**src/rtl/lemming_pkg.sv**
```systemverilog
// Shared types and constants for the lemming stimulus sequencer.
// Latency: n/a (declarations only).
// Backpressure: n/a.
package lemming_pkg;

    // Width of the FSM input vector and of the observed FSM output vector
    localparam int VEC_W      = 6;
    localparam int OBS_W      = 5;
    localparam int HOLD_W_DEF = 8;

    // Bit positions inside a step's input vector
    localparam int VEC_BUMP_LEFT        = 0;
    localparam int VEC_BUMP_RIGHT       = 1;
    localparam int VEC_SMALL_BUMP_LEFT  = 2;
    localparam int VEC_SMALL_BUMP_RIGHT = 3;
    localparam int VEC_GROUND           = 4;
    localparam int VEC_DIG              = 5;

    // Bit positions inside the observed output vector
    localparam int OBS_WALK_LEFT  = 0;
    localparam int OBS_WALK_RIGHT = 1;
    localparam int OBS_AAH        = 2;
    localparam int OBS_DIGGING    = 3;
    localparam int OBS_JUMPING    = 4;

    typedef logic [VEC_W-1:0] vec_t;
    typedef logic [OBS_W-1:0] obs_t;

    // One step-table entry at the default hold width
    typedef struct packed {
        logic [HOLD_W_DEF-1:0] hold;
        vec_t                  vec;
    } step_t;

    // Lemming standing on the ground, nothing else asserted
    localparam vec_t IDLE_VEC = 6'b010000;

    typedef enum logic [1:0] {
        ST_IDLE  = 2'd0,
        ST_RUN   = 2'd1,
        ST_PAUSE = 2'd2
    } seq_state_t;

    // Pack the five FSM outputs in observation order
    function automatic obs_t pack_obs(
        input logic walk_left,
        input logic walk_right,
        input logic aah,
        input logic digging,
        input logic jumping
    );
        obs_t o;
        o                 = '0;
        o[OBS_WALK_LEFT]  = walk_left;
        o[OBS_WALK_RIGHT] = walk_right;
        o[OBS_AAH]        = aah;
        o[OBS_DIGGING]    = digging;
        o[OBS_JUMPING]    = jumping;
        return o;
    endfunction

endpackage

```
**src/rtl/lemming_step_mem.sv**
```systemverilog
// Step table: NUM_STEPS entries of {hold, vec}, synchronous write, asynchronous read.
// Latency: write visible on the cycle after the write edge; read is combinational.
// Backpressure: none; the owner gates the write strobe.
module lemming_step_mem #(
    parameter int NUM_STEPS = 16,
    parameter int W         = 14,
    parameter int AW        = $clog2(NUM_STEPS)
) (
    input  logic          clk,
    input  logic          we,
    input  logic [AW-1:0] waddr,
    input  logic [W-1:0]  wdat,
    input  logic [AW-1:0] raddr,
    output logic [W-1:0]  rdat
);

    logic [W-1:0] mem [NUM_STEPS];

    // Table contents are deliberately left unreset; only the write port updates them
    always_ff @(posedge clk) begin
        if (we) begin
            mem[waddr] <= wdat;
        end
    end

    // Combinational read lets the next step load on the same edge the current one ends
    assign rdat = mem[raddr];

endmodule

```
**src/rtl/lemming_stim_sequencer.sv**
```systemverilog
// Plays a programmed step table into the lemming FSM inputs and samples its outputs per step.
// Latency: first vector one cycle after start; back-to-back steps with no gap; obs one cycle after a step ends.
// Backpressure: none; the pause level freezes vector and hold counter, abort returns to idle.
module lemming_stim_sequencer
    import lemming_pkg::*;
#(
    parameter int NUM_STEPS = 16,
    parameter int HOLD_W    = 8,
    // Derived from NUM_STEPS; leave at its default
    parameter int AW        = $clog2(NUM_STEPS)
) (
    input  logic              clk,
    input  logic              areset,
    // Step-table programming
    input  logic              prog_we,
    input  logic [AW-1:0]     prog_addr,
    input  logic [VEC_W-1:0]  prog_vec,
    input  logic [HOLD_W-1:0] prog_hold,
    // Playback control
    input  logic [AW-1:0]     num_steps,
    input  logic              loop_en,
    input  logic              start,
    input  logic              pause,
    input  logic              abort,
    // FSM outputs under observation
    input  logic              walk_left,
    input  logic              walk_right,
    input  logic              aah,
    input  logic              digging,
    input  logic              jumping,
    // FSM inputs being driven
    output logic              bump_left,
    output logic              bump_right,
    output logic              small_bump_left,
    output logic              small_bump_right,
    output logic              ground,
    output logic              dig,
    // Status and observation
    output logic              busy,
    output logic              done,
    output logic              obs_valid,
    output logic [AW-1:0]     obs_step,
    output logic [OBS_W-1:0]  obs_vec
);

    localparam int ENTRY_W = HOLD_W + VEC_W;

    seq_state_t          state;
    logic [AW-1:0]       step;
    logic [AW-1:0]       last_step;
    logic                loop_r;
    logic [HOLD_W-1:0]   cnt;
    vec_t                vec_r;

    logic                mem_we;
    logic [AW-1:0]       rd_addr;
    logic [ENTRY_W-1:0]  rd_dat;
    logic [HOLD_W-1:0]   rd_hold;
    vec_t                rd_vec;
    obs_t                fsm_obs;

    // The table may only change while nothing is being played
    assign mem_we = prog_we && (state == ST_IDLE);

    lemming_step_mem #(
        .NUM_STEPS (NUM_STEPS),
        .W         (ENTRY_W),
        .AW        (AW)
    ) u_step_mem (
        .clk   (clk),
        .we    (mem_we),
        .waddr (prog_addr),
        .wdat  ({prog_hold, prog_vec}),
        .raddr (rd_addr),
        .rdat  (rd_dat)
    );

    assign rd_hold = rd_dat[VEC_W +: HOLD_W];
    assign rd_vec  = rd_dat[VEC_W-1:0];

    assign fsm_obs = pack_obs(walk_left, walk_right, aah, digging, jumping);

    // Address of the entry to load at the next step boundary: entry 0 on start or wrap, else step+1
    always_comb begin
        rd_addr = '0;
        if (state != ST_IDLE && step != last_step) begin
            rd_addr = AW'(step + 1'b1);
        end
    end

    // Playback FSM: all outputs registered, abort beats pause which beats step completion
    always_ff @(posedge clk) begin
        if (areset) begin
            state     <= ST_IDLE;
            step      <= '0;
            last_step <= '0;
            loop_r    <= 1'b0;
            cnt       <= '0;
            vec_r     <= IDLE_VEC;
            busy      <= 1'b0;
            done      <= 1'b0;
            obs_valid <= 1'b0;
            obs_step  <= '0;
            obs_vec   <= '0;
        end else begin
            done      <= 1'b0;
            obs_valid <= 1'b0;
            case (state)
                ST_IDLE: begin
                    if (start) begin
                        state     <= ST_RUN;
                        busy      <= 1'b1;
                        step      <= '0;
                        last_step <= num_steps;
                        loop_r    <= loop_en;
                        cnt       <= rd_hold;
                        vec_r     <= rd_vec;
                    end
                end
                ST_RUN, ST_PAUSE: begin
                    if (abort) begin
                        state <= ST_IDLE;
                        busy  <= 1'b0;
                        vec_r <= IDLE_VEC;
                    end else if (pause) begin
                        // Vector and counter simply hold; the cycle does not count toward the step
                        state <= ST_PAUSE;
                    end else begin
                        state <= ST_RUN;
                        if (cnt != '0) begin
                            cnt <= cnt - 1'b1;
                        end else begin
                            obs_valid <= 1'b1;
                            obs_step  <= step;
                            obs_vec   <= fsm_obs;
                            if (step == last_step && !loop_r) begin
                                state <= ST_IDLE;
                                busy  <= 1'b0;
                                done  <= 1'b1;
                                vec_r <= IDLE_VEC;
                            end else begin
                                // rd_addr already points at step+1 or at 0 on wrap
                                step  <= rd_addr;
                                cnt   <= rd_hold;
                                vec_r <= rd_vec;
                            end
                        end
                    end
                end
                default: begin
                    state <= ST_IDLE;
                    busy  <= 1'b0;
                    vec_r <= IDLE_VEC;
                end
            endcase
        end
    end

    assign bump_left        = vec_r[VEC_BUMP_LEFT];
    assign bump_right       = vec_r[VEC_BUMP_RIGHT];
    assign small_bump_left  = vec_r[VEC_SMALL_BUMP_LEFT];
    assign small_bump_right = vec_r[VEC_SMALL_BUMP_RIGHT];
    assign ground           = vec_r[VEC_GROUND];
    assign dig              = vec_r[VEC_DIG];

endmodule

```
**config.mk**
```make
export PLATFORM = asap7
export DESIGN_NAME = lemming_stim_sequencer
export DESIGN_NICKNAME = d
export VERILOG_FILES = /design/src/rtl/lemming_pkg.sv /design/src/rtl/lemming_step_mem.sv /design/src/rtl/lemming_stim_sequencer.sv
export SDC_FILE = /design/constraint.sdc
export NUM_CORES = 1
export LEC_CHECK = 0
export BUFFER_PORTS_ARGS = -buffer_cell BUFx4_ASAP7_75t_R
export CAP_MARGIN = 20
export CORE_ASPECT_RATIO = 0.75
export CORE_MARGIN = 1
export CORE_UTILIZATION = 35
export CORNER = BC
export DETAILED_ROUTE_END_ITERATION = 10
export PLACE_DENSITY = 0.6
export REMOVE_ABC_BUFFERS = 1
export SLEW_MARGIN = 20
export SYNTH_ARGS = -nofsm -noshare
export SYNTH_HDL_FRONTEND = slang
export SYNTH_SLANG_ARGS = --single-unit
```
**constraint.sdc**
```tcl
# times in ps, capacitances in fF
create_clock -name clk -period 240 [get_ports clk]
set_input_delay 12 -clock clk [delete_from_list [all_inputs] [get_ports clk]]
set_output_delay 12 -clock clk [all_outputs]
set_load 0.5 [all_outputs]
```
==> impl_metrics.yaml <==
status:
  status: "complete, but fails checks"
  failed_checks: "setup timing"
place:
  port_buffers: 51
  placed_cells: 1615
  dp_hpwl_mm: 2.93
  place.gp.congestion: 0.577
route:
  drc: 0
  drt-total-wl_mm: 4.40
  drtIter0Drc: 355
  avgRoutedWirePerCell_um: 2.57
  via_per_inst: 7.70
  ant_nets: 0
  drt_pass1_iterations: 4
  vias: 13200
worst_setup_path:
  critPathArrivalTime_ps: 325
  cpPeakStageDelay_ps: 42
  crit_family: "simple AND/OR/NAND/NOR gates"
  cp_max_fo: 20
  reg2reg_slack_ps: -29
  path_common_cell: "OA211x2"
  reg2regPathDepth: 10
  path_buf_inv: 2
  crit_type: "reg -> reg"
  cp_cell_sequence: "XOR2x2 -> OR4x2 -> BUFx6f -> BUFx12f -> AND3x1 -> AO221x1 -> OA211x2 -> OR3x1 -> OAI21x1 -> OA211x2"
  r2r_end: "cnt[3]"
  critPathLaunchType: "flip-flop"
  required_ps: 296
  critPathCaptureType: "flip-flop"
  critPathSlowestCell: "DFFHQNx1"
  worstReg2RegStart: "last_step[3]"
floorplan:
  die_area_um2: 607
  rows: 72
  ioPinCount: 52
  start_util_pct: 35.3
  die_w_um: 28.1
  die_y_um: 21.6
  core_area_um2: 507
timing:
  hold_violations: 0
  max-slew-margin-rel_pct: 78.0
  hold-worst-slack_ps: 2.46
  slew_violations: 0
  tightest_slew_ps: 70.3
  finalSetupViolations: 18
  fin_crit_sh_pct: 112
  max_freq_mhz: 3710
  fin_crit_ps: 269
  rsz0062_at_grt: "yes"
  fin_ws_ps: -29.2
  fin_skew_ps: 6.37
clocking:
  clkSinkCount: 261
  cts.clk_slew.worst_paths_ps: 16
  clock_latency_ps: 65
  numCtsBuffers: 15
  cts-root-buf: "BUFx8"
  cts_tree: "done"
  h-tree-depth: 1
  cts_max_path_buffers: 3
grt:
  grt_usage_pct: 8.55
  grt_max_degree: 36
  grt_overflow: 0
  grt_pass1_vias: 11400
  grt_pass1_wl_mm: 6.56
min_path:
  hp-start: "prog_addr[0]"
  whs_path_depth: 4
  hp-class: "in -> reg"
  min_to: "u_step_mem.mem[5][11]"
power_and_ir_drop:
  power_switching_mw: 1.40
  swShare_pct: 27.6
  p_int_mw: 3.69
  leakagePower_nw: 137
  power_density_nw_per_um2: 24700
  pwr-share-seq_pct: 50.4
  p_clk_share_pct: 22.5
  combPwrFrac_pct: 27.0
  peakVddDrop_uv: 10000
synthesis:
  synthDistinctLibCells: 30
  yosysWarnings: 1
  ys.flop_type: "DFFHQNx1"
  ys_seq_area_share_pct: 42.5
  synth_seq_cells: 261
  avgSynthCellArea_um2: 0.130
  syn-instance-count: 1377
  synthArstFlopShare_pct: 0
  netlist_area_um2: 179
cells_and_area:
  multi_input_area_um2: 91.2
  fillerInstances: 2426
  fin_cells: 1715
  drive_above_1_share_pct: 36.1
  diodes: 0
  seq_area_um2: 76.1
  syn_to_final_growth_pct: 14.9
  nets: 1561
job:
  drv_cap: 0
## power groups by stage
| stage | Combinational (mW) | Clock, mW | Sequential [mW] |
|---|---|---|---|
| global route | 1.44 | 1.20 | 2.59 |
| finish | 1.38 | 1.15 | 2.57 |
| global placement | 1.31 | 0 | 2.62 |
| CTS | 1.37 | 1.16 | 2.57 |
| floorplan | 1.09 | 0 | 2.59 |
| detailed placement | 1.32 | 0 | 2.62 |
## per-layer routing
metal  wire, µm  vias up  global-route usage (%)
M7            0        -                       0
M6            0        0                       0
M5           72        0                   0.897
M4          381       78                    1.95
M3         1920      677                    15.6
M2         2020     7420                    23.2
M1            -     5039                       -
## synth_stat cells (5+ instances only)
cell type / count / area share, %
DFFHQNx1: 261 / 43
AO21x1: 187 / 9.1
NAND2x1: 167 / 8.2
OA21x2: 144 / 8.2
BUFx2: 115 / 4.7
NOR2x1: 107 / 5.2
AND3x1: 76 / 3.7
OA211x2: 60 / 3.9
INVx1: 55 / 1.3
AND2x2: 34 / 1.7
OR3x1: 34 / 1.7
AO221x1: 33 / 2.7
AND4x1: 14 / 0.80
AOI21x1: 14 / 0.91
OR4x1: 12 / 0.68
OR2x2: 9 / 0.44
BUFx3: 7 / 0.34
OAI21x1: 7 / 0.46
XNOR2x2: 6 / 0.54
NAND3x1: 5 / 0.45
XOR2x2: 5 / 0.45
## registers in the layout (all words and copies together), names as in the netlist
signal / flops
done: 1
state: 2
step: 4
loop_r: 1
u_step_mem.mem: 224
obs_vec: 5
last_step: 4
obs_step: 4
cnt: 8
obs_valid: 1
busy: 1
vec_r: 6
## cells by family after synthesis
logic type / synth area share [%]
simple gates: 23.2
xor+xnor: 0.985
compound gates: 26.6
buf+inv: 6.69
flops: 42.5
## how the worst max path moves through the flow
| stage | startpoint | endpoint | slack [ps] | cells after the start |
|---|---|---|---|---|
| 2_1_floorplan | step[0] | cnt[0] | -335 | 8 |
| 3_3_place_gp | last_step[0] | cnt[0] | -28 | 10 |
| 3_5_place_dp | last_step[3] | cnt[0] | -30 | 10 |
| 4_1_cts | last_step[3] | cnt[5] | -23 | 10 |
| 5_1_grt | last_step[3] | cnt[5] | -31 | 10 |
| 6_report | last_step[3] | cnt[3] | -29 | 10 |
## through the flow
step                      instance area, µm²  setup TNS, ps  power, mW  worst slack, ps  utilization [%]
after global placement                   194           -347       3.93            -27.6             38.3
final                                    206           -363       5.09            -29.2             40.6
after CTS                                205           -293       5.09            -23.2             40.5
after detailed placement                 194           -348       3.94            -29.6             38.3
after floorplan                          169          -5177       3.67             -335                -
after global routing                     206           -437       5.23            -30.9             40.6
## timing repair
item | in CTS | in global routing
pin swaps | 3 | 10
gates cloned | 1 | 0
gates resized for setup | 13 | 4
hold endpoints to repair | 242 | 1
hold buffers | 67 | 1
setup endpoints to repair | 18 | 18
setup buffers | 4 | 3
## cell usage in the layout (no fill, tap or decap), types with 4 or more instances in the layout
master	n
BUFx2	70
OR4x1	11
OA21x2	144
AND3x1	75
BUFx3	92
AND2x2	33
BUFx4	51
OAI21x1	7
XNOR2x2	6
INVx1	55
DFFHQNx1	261
BUFx16f	12
AO21x1	187
AO32x1	4
BUFx6f	42
INVx3	4
OA22x2	4
AND4x1	14
AO221x1	33
XOR2x2	5
NAND2x1	167
OR3x1	33
NAND3x1	5
OR2x2	9
OA211x2	60
NOR2x1	107
AOI21x1	14
NAND2x2	4
## worst min-delay path: cells and delay by family
kind                   cells  cell delay, ps
and+or+nand+nor            2              35
buffers and inverters      1              19
AOI/OAI and AO/OA          1              12
## final cells by class
| cell class | count | share of cell area, % |
|---|---|---|
| tap | 181 | 2.56 |
| clock inverter | 5 | 0.298 |
| clock buffer | 19 | 2.31 |
| sequential | 261 | 37.0 |
| inverter | 55 | 1.17 |
| multi-input combinational | 936 | 44.3 |
| timing repair buffer | 258 | 12.4 |
No activity file was read; power rests on OpenSTA's default activity.
